==> config.mk <==
export PLATFORM = asap7
export DESIGN_NAME = spi_master_cfg
export DESIGN_NICKNAME = d
export VERILOG_FILES = /design/src/rtl/spi_master_cfg.sv
export SDC_FILE = /design/constraint.sdc
export NUM_CORES = 1
export LEC_CHECK = 0
export BUFFER_PORTS_ARGS = -buffer_cell BUFx4_ASAP7_75t_R
export CAP_MARGIN = 20
export CELL_PAD_IN_SITES_DETAIL_PLACEMENT = 1
export CELL_PAD_IN_SITES_GLOBAL_PLACEMENT = 2
export CORE_UTILIZATION = 30
export CORNER = BC
export DETAILED_ROUTE_END_ITERATION = 12
export HOLD_SLACK_MARGIN = 15.0
export PLACE_DENSITY = 0.69
export SLEW_MARGIN = 10
export SYNTH_ARGS = -nofsm -noshare
export SYNTH_HDL_FRONTEND = slang
export SYNTH_SLANG_ARGS = --single-unit
==> constraint.sdc <==
# times in ps, capacitances in fF
create_clock -name sys_clk -period 191 [get_ports sys_clk]
set_input_delay 9.55 -clock sys_clk [delete_from_list [all_inputs] [get_ports sys_clk]]
set_output_delay 9.55 -clock sys_clk [all_outputs]
set_load 3 [all_outputs]
==> src/rtl/spi_master_cfg.sv <==
// Parametrised SPI master: configurable frame width, SCLK divider and chip-select count,
// all four CPOL/CPHA modes and MSB/LSB-first order, latched per frame.
module spi_master_cfg #(
  parameter int DATA_W  = 8,
  parameter int CLK_DIV = 2,
  parameter int NUM_CS  = 2,
  localparam int CS_W   = (NUM_CS > 1) ? $clog2(NUM_CS) : 1,
  localparam int BW     = $clog2(DATA_W)
) (
  input  logic              sys_clk,
  input  logic              sys_rst,
  input  logic              i_tx_vd,
  output logic              o_tx_ready,
  input  logic [DATA_W-1:0] i_tx_parallel,
  input  logic              i_cpol,
  input  logic              i_cpha,
  input  logic              i_lsb_first,
  input  logic [CS_W-1:0]   i_cs_sel,
  output logic [DATA_W-1:0] o_rx_parallel,
  output logic              o_rx_vd,
  output logic              o_busy,
  output logic [BW-1:0]     o_bit_count,
  output logic              o_spi_clk,
  output logic              o_mosi,
  input  logic              i_miso,
  output logic [NUM_CS-1:0] o_cs_n
);

  localparam int TW = (CLK_DIV > 1) ? $clog2(CLK_DIV) : 1;
  localparam int HW = $clog2(2 * DATA_W);
  localparam logic [TW-1:0] TIMER_LAST = TW'(CLK_DIV - 1);
  localparam logic [HW-1:0] HALF_LAST  = HW'(2 * DATA_W - 1);
  localparam logic [BW-1:0] LAST_BIT   = BW'(DATA_W - 1);

  typedef enum logic [1:0] {IDLE, SETUP, XFER, HOLD} state_t;

  state_t            state;
  logic [TW-1:0]     timer;
  logic [HW-1:0]     half_cnt;
  logic [DATA_W-1:0] data_q;
  logic [DATA_W-1:0] rx_shift;
  logic              cpol_q;
  logic              cpha_q;
  logic              lsb_q;

  logic [NUM_CS-1:0] cs_dec_n;
  logic              first_bit;
  logic [BW-1:0]     bit_idx;
  logic              sample_edge;
  logic              timer_done;

  // An out-of-range chip-select index decodes to no select at all.
  always_comb begin
    cs_dec_n = '1;
    for (int i = 0; i < NUM_CS; i++) begin
      if (i_cs_sel == CS_W'(i)) cs_dec_n[i] = 1'b0;
    end
  end

  // The bit counter doubles as the frame position for both the next MOSI bit and the MISO slot.
  always_comb begin
    first_bit   = i_lsb_first ? i_tx_parallel[0] : i_tx_parallel[DATA_W-1];
    bit_idx     = lsb_q ? o_bit_count : LAST_BIT - o_bit_count;
    sample_edge = (~half_cnt[0]) != cpha_q;
    timer_done  = (timer == TIMER_LAST);
  end

  always_ff @(posedge sys_clk or posedge sys_rst) begin
    if (sys_rst) begin
      state         <= IDLE;
      timer         <= '0;
      half_cnt      <= '0;
      data_q        <= '0;
      rx_shift      <= '0;
      cpol_q        <= 1'b0;
      cpha_q        <= 1'b0;
      lsb_q         <= 1'b0;
      o_tx_ready    <= 1'b1;
      o_rx_parallel <= '0;
      o_rx_vd       <= 1'b0;
      o_busy        <= 1'b0;
      o_bit_count   <= '0;
      o_spi_clk     <= 1'b0;
      o_mosi        <= 1'b0;
      o_cs_n        <= '1;
    end else begin
      o_rx_vd <= 1'b0;
      case (state)
        IDLE: begin
          o_spi_clk <= i_cpol;
          if (i_tx_vd && o_tx_ready) begin
            data_q      <= i_tx_parallel;
            cpol_q      <= i_cpol;
            cpha_q      <= i_cpha;
            lsb_q       <= i_lsb_first;
            o_cs_n      <= cs_dec_n;
            o_tx_ready  <= 1'b0;
            o_busy      <= 1'b1;
            o_bit_count <= '0;
            timer       <= '0;
            half_cnt    <= '0;
            state       <= SETUP;
            if (!i_cpha) o_mosi <= first_bit;
          end
        end

        SETUP: begin
          if (timer_done) begin
            timer <= '0;
            state <= XFER;
          end else begin
            timer <= timer + 1'b1;
          end
        end

        // Each SCLK edge lands at the end of a half-period; the final edge returns SCLK to CPOL.
        XFER: begin
          if (timer_done) begin
            timer     <= '0;
            o_spi_clk <= ~o_spi_clk;
            half_cnt  <= half_cnt + 1'b1;
            if (sample_edge) begin
              rx_shift[bit_idx] <= i_miso;
              o_bit_count       <= o_bit_count + 1'b1;
            end else if (half_cnt != HALF_LAST) begin
              o_mosi <= data_q[bit_idx];
            end
            if (half_cnt == HALF_LAST) state <= HOLD;
          end else begin
            timer <= timer + 1'b1;
          end
        end

        HOLD: begin
          o_spi_clk <= cpol_q;
          if (timer_done) begin
            timer         <= '0;
            o_cs_n        <= '1;
            o_rx_vd       <= 1'b1;
            o_rx_parallel <= rx_shift;
            o_tx_ready    <= 1'b1;
            o_busy        <= 1'b0;
            o_bit_count   <= '0;
            state         <= IDLE;
          end else begin
            timer <= timer + 1'b1;
          end
        end

        default: state <= IDLE;
      endcase
    end
  end

endmodule
==> metrics.cfg, run 1 <==
[final_layout]
fillers=714
post-route-util_pct=41.73
num-nets-final=383
diodes=0
drive_gt1_share_pct=45.38
area_growth_pct=34.34

[sta]
finalHoldViolCount=0
setup_viol=0
slew_violations=0
finalCritPeriodShare_pct=99.59
tightest_slew_ps=55.16
fmax_mhz=5257
rsz0062_at_grt=yes
fin_skew_ps=2.860
timing.final.ws_setup_ps=0.7742
finalCriticalPeriod_ps=190.2
slew_headroom_pct=82.76

[yosys]
ys.flop_type=DFFASRHQNx1
ys_types=29
async_flop_share_pct=100.0
yosys-top-cells-area=DFFASRHQNx1 (47%), OA21x2 (7.0%), NAND2x1 (6.0%)
yosysWarnings=1
netlist_area_sq_um=35.15
avgSynthCellArea_sq_um=0.1471
yosysMostFrequentCell=DFFASRHQNx1
synth.largest_area_cell=DFFASRHQNx1
ys_ff_latch=44
ys_seq_area_share_pct=47.45
synth_cells=239
yosys-top-cells-count=DFFASRHQNx1 (44), NAND2x1 (24), OA21x2 (24)
yosys.area.top_type_share_pct=47.45

[route]
drc=0
ant_nets=0
viasPerCell=5.522
top_layer=M5
vias=2463
drt-m2-wl_um=284
first_iter_violations=34
wire_per_inst_um=1.500
dr_wl_m4_um=40
drt-total-wl_um=669
dr.pass1.iters=3
wl_m3_um=333

[floorplan]
fp.dieW_um=12.82
rows=39
die_y_um=12.82
die_area_sq_um=164.5
initial_utilization_pct=31.07
ios=34
coreArea_sq_um=113.2

[placement]
dp_slack_ps=-6.528
dp_hpwl_um=485.6
gp_congestion=0.5096
numPortBuffers=33

[power]
ir_drop_v=0.01278
switching_power_mw=0.7934
intPower_mw=1.436
powerDensity_mw_per_mm2=47210
power.total_mw=2.230
p_leak_nw=25.76
p_seq_share_pct=32.7
p_comb_share_pct=55.1
clock_power_share_pct=12.2
p_sw_share_pct=35.59

[setup_path]
worstPathMaxFanout=4
ff2ff_path_depth=6
worst_setup_path_start_kind=register
cp-end-kind=register
critPathRequiredTime_ps=221
ff2ff_setup_slack_ps=0.8
critical_path_class=register to register
arrival_ps=221

[global_routing]
track_usage_pct=5.141
grt_pass1_vias=2454
grt_pass1_wl_um=1112
gr-total-overflow=0
grt_max_degree=31

[clock_network]
clk_pin_slew_worst_paths_ps=20
cts_made_buffers=5
htree_levels=2
clock-sinks=44
clockBufferDepth=2
cts-root-buf=BUFx4
cts_tree=done
insertion_delay_ps=43

[job]
maxCapViolCount=0

[hold_path]
hold_path_class=input pin to register
worstHoldPathCells=4

[outcome]
outcome=complete, no violations

## cells in the final DEF, fill, tap and decap left out
master	instances
AOI21x1	2
XNOR2x2	4
BUFx12	2
INVx3	1
BUFx3	16
TIEHIx1	44
AND4x1	1
OAI21x1	12
OR2x2	5
BUFx6f	4
AND2x2	8
INVx1	22
AOI211x1	2
AO21x1	12
XOR2x2	5
BUFx8	1
AND2x4	8
OA211x2	2
NOR2x1	5
OA222x2	1
BUFx2	41
NAND2x1	24
OR4x1	1
DFFASRHQNx1	44
OA21x2	24
OR3x1	22
BUFx4	38
INVx2	4
AND3x1	8
NAND2x2	1
AO21x2	2
AND5x1	2
## critical path, stage by stage, from the launching register on
cell         delay (ps)
DFFASRHQNx1          56
BUFx6f               20
OR2x2                18
AO21x2               18
OR3x1                26
XOR2x2               26
AND2x2               14
## what timing repair did
item / CTS / global route
setup buffers: 2 / 3
endpoints found under the hold margin: 58 / 0
pin swaps: 1 / 7
hold buffers: 41 / 0
endpoints found under the setup margin: 10 / 8
resized for setup: 1 / 0
## worst paths after layout
| kind | startpoint | endpoint |
|---|---|---|
| max in group asynchronous | sys_rst | o_tx_ready |
| min reg2reg | o_busy | o_busy |
| min | i_miso | rx_shift[2] |
| min in group asynchronous | sys_rst | o_busy |
| max reg2reg | state[1] | half_cnt[2] |
| max | state[1] | half_cnt[2] |
## cell type report
| type | count | area (sq um) | area share [%] |
|---|---|---|---|
| Clock buffer | 8 | 1.152 | 2.439 |
| Timing Repair Buffer | 94 | 8.340 | 17.66 |
| Sequential cell | 44 | 16.68 | 35.32 |
| Multi-Input combinational cell | 151 | 15.59 | 33.00 |
| Tie cell | 44 | 1.925 | 4.075 |
| Tap cell | 78 | 2.274 | 4.816 |
| Inverter | 27 | 1.268 | 2.686 |
## routing by layer
metal,global-route usage (%),up-vias
M2,11.61,1392
M3,10.51,65
M6,0,0
M5,1.129,0
M1,-,988
M7,0,-
M4,1.773,18
## cell families after synthesis
group                  count (synthesis)  synth area share (%)
AND/OR/NAND/NOR                       85                 22.90
AO/OA/AOI/OAI                         57                 17.30
flip-flops                            44                 47.45
buffers and inverters                 43                 8.129
XOR/XNOR                               9                 4.106
other                                  1                0.1244
## flip-flops by register name, indices dropped and copies added, names as in the netlist, 2 cells and up
register	cells
data_q	8
half_cnt	4
o_bit_count	3
o_cs_n	2
o_rx_parallel	8
rx_shift	8
state	2
## power groups by stage
stage	combinational (mW)	clock (mW)	sequential, mW
floorplan	1.01	0	0.701
global placement	1.16	0	0.750
detailed placement	1.17	0	0.750
CTS	1.21	0.276	0.737
global route	1.28	0.284	0.742
finish	1.23	0.273	0.728
## metrics by stage
step / instances / hold WS [ps] / setup TNS [ps] / area [sq um]
final: 446 / 14.51 / 0 / 47.22
after global routing: 446 / 15.28 / -5.173 / 47.22
after CTS: 443 / 15.07 / 0 / 46.90
after detailed placement: 392 / 23.55 / -23.59 / 42.52
after global placement: 392 / 23.63 / -1.806 / 42.52
after floorplan: 282 / 14.43 / 0 / 37.03
(Power assumes the default switching activity.)
==> inputs of run 2 (changes only) <==
--- a/config.mk
+++ b/config.mk
@@ -9,6 +9,7 @@
 export CAP_MARGIN = 20
 export CELL_PAD_IN_SITES_DETAIL_PLACEMENT = 1
 export CELL_PAD_IN_SITES_GLOBAL_PLACEMENT = 2
+export CORE_ASPECT_RATIO = 0.7
 export CORE_UTILIZATION = 30
 export CORNER = BC
 export DETAILED_ROUTE_END_ITERATION = 12
==> metrics.cfg, run 2 (synthesis gave the netlist of run 1 again) <==
[route]
viasPerCell=5.700
vias=2474
drt-total-wl_um=691
drc=0
dr_wl_m4_um=46
first_iter_violations=69
drt-m2-wl_um=333
top_layer=M5
ant_nets=0
wl_m3_um=295
dr.pass1.iters=3
wire_per_inst_um=1.592

[final_layout]
regArea_sq_um=16.68
multi_input_area_sq_um=15.57
drive_gt1_share_pct=45.11
post-route-util_pct=40.48
layout_common_cells=DFFASRHQNx1 (44), TIEHIx1 (44), BUFx2 (41)
num-nets-final=383
diodes=0
reg_top3=data_q (8), o_rx_parallel (8), rx_shift (8)
fillers=752
area_growth_pct=32.44

[sta]
slew_headroom_pct=64.69
slew_violations=0
tightest_slew_ps=113.0
setup_viol=0
fin_skew_ps=2.208
finalHoldViolCount=0
finalCriticalPeriod_ps=186.1
fmax_mhz=5374
timing.final.ws_setup_ps=4.907
finalCritPeriodShare_pct=97.43
rsz0062_at_grt=no

[clock_network]
htree_levels=2
clk_pin_slew_worst_paths_ps=20
clock-sinks=44
cts_tree=done
insertion_delay_ps=43
cts-root-buf=BUFx4
cts_made_buffers=5
clockBufferDepth=2

[hold_path]
hold_start=i_tx_vd
hold_path_class=input pin to register

[power]
powerDensity_mw_per_mm2=47370
p_leak_nw=25.57
ir_drop_v=0.007589

[floorplan]
ios=34
fp.dieW_um=14.94
die_y_um=11.06
coreArea_sq_um=115.0
rows=33
die_area_sq_um=165.2
initial_utilization_pct=30.57

[setup_path]
ff2ff_path_depth=7
r2r_end=data_q[5]
path_cells=BUFx6f -> NAND2x2 -> OR3x1 -> BUFx10 -> NAND2x1 -> OA21x2 -> BUFx2
critical_path_class=register to register
arrival_ps=217
ff2ff_setup_slack_ps=5
crit_path_end=data_q[5]
cp-end-kind=register
worst_setup_path_start_kind=register
slowest_stage=DFFASRHQNx1
cp-startpoint=state[1]
critPathMaxStageDelay_ps=50
r2r-start=state[1]
critPathRequiredTime_ps=222
worstPathMaxFanout=30

[global_routing]
grt_pass1_wl_um=1169
grt_max_degree=31
grt_pass1_vias=2412
track_usage_pct=5.471
gr-total-overflow=0

[placement]
numPortBuffers=33
dp_slack_ps=-4.301
gp_congestion=0.5319
dp_hpwl_um=501.5

[outcome]
outcome=complete, no violations

[job]
maxCapViolCount=0

[run 2: cell count changes in the layout (fill, tap and decap cells not counted)]
cell    before  now
INVx3        1    4
BUFx12       2    0
AO21x1      12   13
AO21x2       2    1
BUFx10       0    1
BUFx3       16   15
BUFx8        1    0
[run 2: area by class of cell]
type	instances	share of cell area (%)
clock buffer	5	1.096
inverter	27	2.725
multi-input combinational	151	33.45
tap	66	4.134
timing repair buffer	94	18.16
tie	44	4.134
clock inverter	3	0.4698
sequential	44	35.83
[run 2: how the worst min path moves through the flow]
stage / cells past startpoint / endpoint / slack [ps]
after floorplan: 1 / lsb_q / 14
after CTS: 4 / o_cs_n[1] / 16
after global placement: 2 / data_q[2] / 31
final: 4 / o_cs_n[1] / 17
after detailed placement: 2 / data_q[2] / 31
after global routing: 4 / o_cs_n[1] / 17
[run 2: routing by layer]
metal	vias up	GRT usage, %
M7	-	0
M5	0	1.471
M4	14	2.010
M1	988	-
M3	89	9.538
M2	1383	13.89
M6	0	0
[run 2: per-stage QoR]
step | instance area (sq um) | TNS, ps | power [mW] | hold slack [ps] | cells
5_1_grt | 46.55 | 0 | 2.298 | 16.59 | 434
3_5_place_dp | 42.46 | -4.566 | 1.937 | 31.41 | 382
2_1_floorplan | 37.03 | 0 | 1.715 | 14.43 | 282
6_report | 46.55 | 0 | 2.205 | 17.37 | 434
4_1_cts | 46.32 | 0 | 2.207 | 16.09 | 432
3_3_place_gp | 42.46 | 0 | 1.932 | 31.32 | 382
[run 2: timing repair]
action,in CTS,in global routing
gates cloned,0,0
hold buffers,41,0
hold endpoints to repair,38,0
resized for setup,0,1
setup buffers,1,2
endpoints found under the setup margin,10,6
[run 2: power breakdown]
| group | switching, mW | internal (mW) |
|---|---|---|
| Combinational | 0.566 | 0.727 |
| Clock | 0.124 | 0.0716 |
| Sequential | 0.128 | 0.590 |
| Total | 0.817 | 1.39 |
[run 2: critical path: cells and delay by family, from the launching register on]
kind                   cells  cell delay [ps]
flip-flops                 1               50
buffers and inverters      3               54
AND/OR/NAND/NOR            3               45
AO/OA/AOI/OAI              1               16
==> inputs of run 3 (changes only) <==
--- a/config.mk
+++ b/config.mk
@@ -9,12 +9,13 @@
 export CAP_MARGIN = 20
 export CELL_PAD_IN_SITES_DETAIL_PLACEMENT = 1
 export CELL_PAD_IN_SITES_GLOBAL_PLACEMENT = 2
-export CORE_ASPECT_RATIO = 0.7
+export CORE_ASPECT_RATIO = 1.1
+export CORE_MARGIN = 2.5
 export CORE_UTILIZATION = 30
 export CORNER = BC
 export DETAILED_ROUTE_END_ITERATION = 12
 export HOLD_SLACK_MARGIN = 15.0
-export PLACE_DENSITY = 0.69
+export PLACE_DENSITY = 0.67
 export SLEW_MARGIN = 10
 export SYNTH_ARGS = -nofsm -noshare
 export SYNTH_HDL_FRONTEND = slang
==> constraint.sdc (replaced) <==
# times in ps, capacitances in fF
create_clock -name sys_clk -period 240 [get_ports sys_clk]
set_input_delay 12 -clock sys_clk [delete_from_list [all_inputs] [get_ports sys_clk]]
set_output_delay 12 -clock sys_clk [all_outputs]
set_load 3 [all_outputs]
==> metrics.cfg, run 3 (synthesis gave the netlist of run 1 again) <==
[power]
ir_drop_v=0.009529
powerDensity_mw_per_mm2=37620
p_leak_nw=23.97

[final_layout]
layout_common_cells=DFFASRHQNx1 (44), TIEHIx1 (44), BUFx2 (39)
regArea_sq_um=16.68
fillers=703
multi_input_area_sq_um=15.57
num-nets-final=368
fin_cells=435
diodes=0
drive_gt1_share_pct=42.78
reg_top3=data_q (8), o_rx_parallel (8), rx_shift (8)
area_growth_pct=29.70

[route]
dr.pass1.iters=4
first_iter_violations=49
wl_m3_um=334
viasPerCell=5.386
drc=0
dr_wl_m4_um=37
wire_per_inst_um=1.593
drt-total-wl_um=693
drt-m2-wl_um=289
top_layer=M5
vias=2343
ant_nets=0

[clock_network]
clock-sinks=44
clk_pin_slew_worst_paths_ps=20
insertion_delay_ps=43
htree_levels=2
cts_made_buffers=5
cts_tree=done
cts-root-buf=BUFx4
clockBufferDepth=2
cts_resized=0

[placement]
dp_hpwl_um=529.7
dp_slack_ps=43.88
gp_congestion=0.4853
place_inst=388
numPortBuffers=33

[floorplan]
rows=41
die_y_um=16.35
fp.dieW_um=15.32
ios=34
initial_utilization_pct=30.95
coreArea_sq_um=113.6
die_area_sq_um=250.5

[setup_path]
critPathRequiredTime_ps=270
critical_path_class=register to register
cp-end-kind=register
arrival_ps=247
path_cells=BUFx3 -> NAND2x2 -> OR3x1 -> BUFx3 -> NAND2x1 -> OA21x2 -> BUFx2
worstPathMaxFanout=30
worst_setup_path_start_kind=register
slowest_stage=DFFASRHQNx1
worst_path_most_repeated_cell=BUFx3
critPathMaxStageDelay_ps=54
r2r-start=state[1]
cp-startpoint=state[1]

[global_routing]
grt_pass1_wl_um=1141
grt_pass1_vias=2340
track_usage_pct=3.532
grt_max_degree=31
gr-total-overflow=0

[sta]
tightest_slew_ps=122.1
final.setup.tns_ps=0
rsz0062_at_grt=no
finalHoldViolCount=0
slew_headroom_pct=61.84
timing.final.ws_setup_ps=23.24
fin_skew_ps=3.081
fmax_mhz=4613
slew_violations=0
setup_viol=0
finalCritPeriodShare_pct=90.32
finalCriticalPeriod_ps=216.8

[job]
maxCapViolCount=0

[hold_path]
hold_path_class=input pin to register
hold_start=i_cs_sel

[outcome]
outcome=complete, no violations

[run 3: changes by cell type in the layout (fill, tap and decap cells not counted)]
| cell | before | now |
|---|---|---|
| BUFx10 | 1 | 0 |
| BUFx2 | 41 | 39 |
| INVx3 | 4 | 2 |
| BUFx6f | 4 | 0 |
| BUFx8 | 0 | 2 |
| BUFx3 | 15 | 7 |
[run 3: power breakdown]
| group | leakage (nW) | internal [mW] | switching (mW) |
|---|---|---|---|
| combinational | 18.0 | 0.527 | 0.403 |
| clock | 0.734 | 0.0896 | 0.0923 |
| sequential | 5.24 | 0.470 | 0.134 |
| total | 24.0 | 1.09 | 0.629 |
[run 3: final cells by class]
type                            instances  area share (%)
Sequential cell                        44           36.58
Multi-Input combinational cell        151           34.15
Timing Repair Buffer                   79           14.97
Tap cell                               82           5.245
Tie cell                               44           4.221
Inverter                               27           2.782
Clock buffer                            7           1.887
Clock inverter                          1          0.1599
[run 3: per-stage QoR]
| step | hold slack (ps) | instance area [sq um] | util (%) | power (mW) |
|---|---|---|---|---|
| after global placement | 33.81 | 41.82 | 36.82 | 1.499 |
| after floorplan | 16.88 | 37.03 | - | 1.365 |
| after detailed placement | 33.94 | 41.82 | 36.82 | 1.503 |
| final | 18.30 | 45.59 | 40.14 | 1.715 |
| after CTS | 16.65 | 45.59 | 40.14 | 1.734 |
| after global routing | 16.41 | 45.59 | 40.14 | 1.790 |
[run 3: timing repair]
action	in CTS	in global routing
hold buffers	39	0
setup buffers	0	0
endpoints found under the hold margin	37	0
[run 3: final timing paths]
check / endpoint / slack, ps / depth (start not counted)
worst max-delay path: data_q[6] / 23 / 7
worst min-delay path: o_cs_n[1] / 18 / 4
worst max register to register: data_q[6] / 23 / 7
worst min register to register: o_busy / 39 / 1
max in group asynchronous: timer / 149 / 5
min in group asynchronous: o_rx_vd / 25 / 4
[run 3: metal layers]
metal	track usage (%)	vias up
M1	-	958
M2	7.631	1296
M3	6.950	65
M4	1.426	24
M5	1.233	0
M6	0	0
M7	0	-
[run 3: critical path: cells and delay by family (launching register included)]
| kind | cells | cell delay, ps |
|---|---|---|
| DFF | 1 | 54 |
| AOI/OAI and AO/OA | 1 | 17 |
| buffers and inverters | 3 | 66 |
| and+or+nand+nor | 3 | 51 |
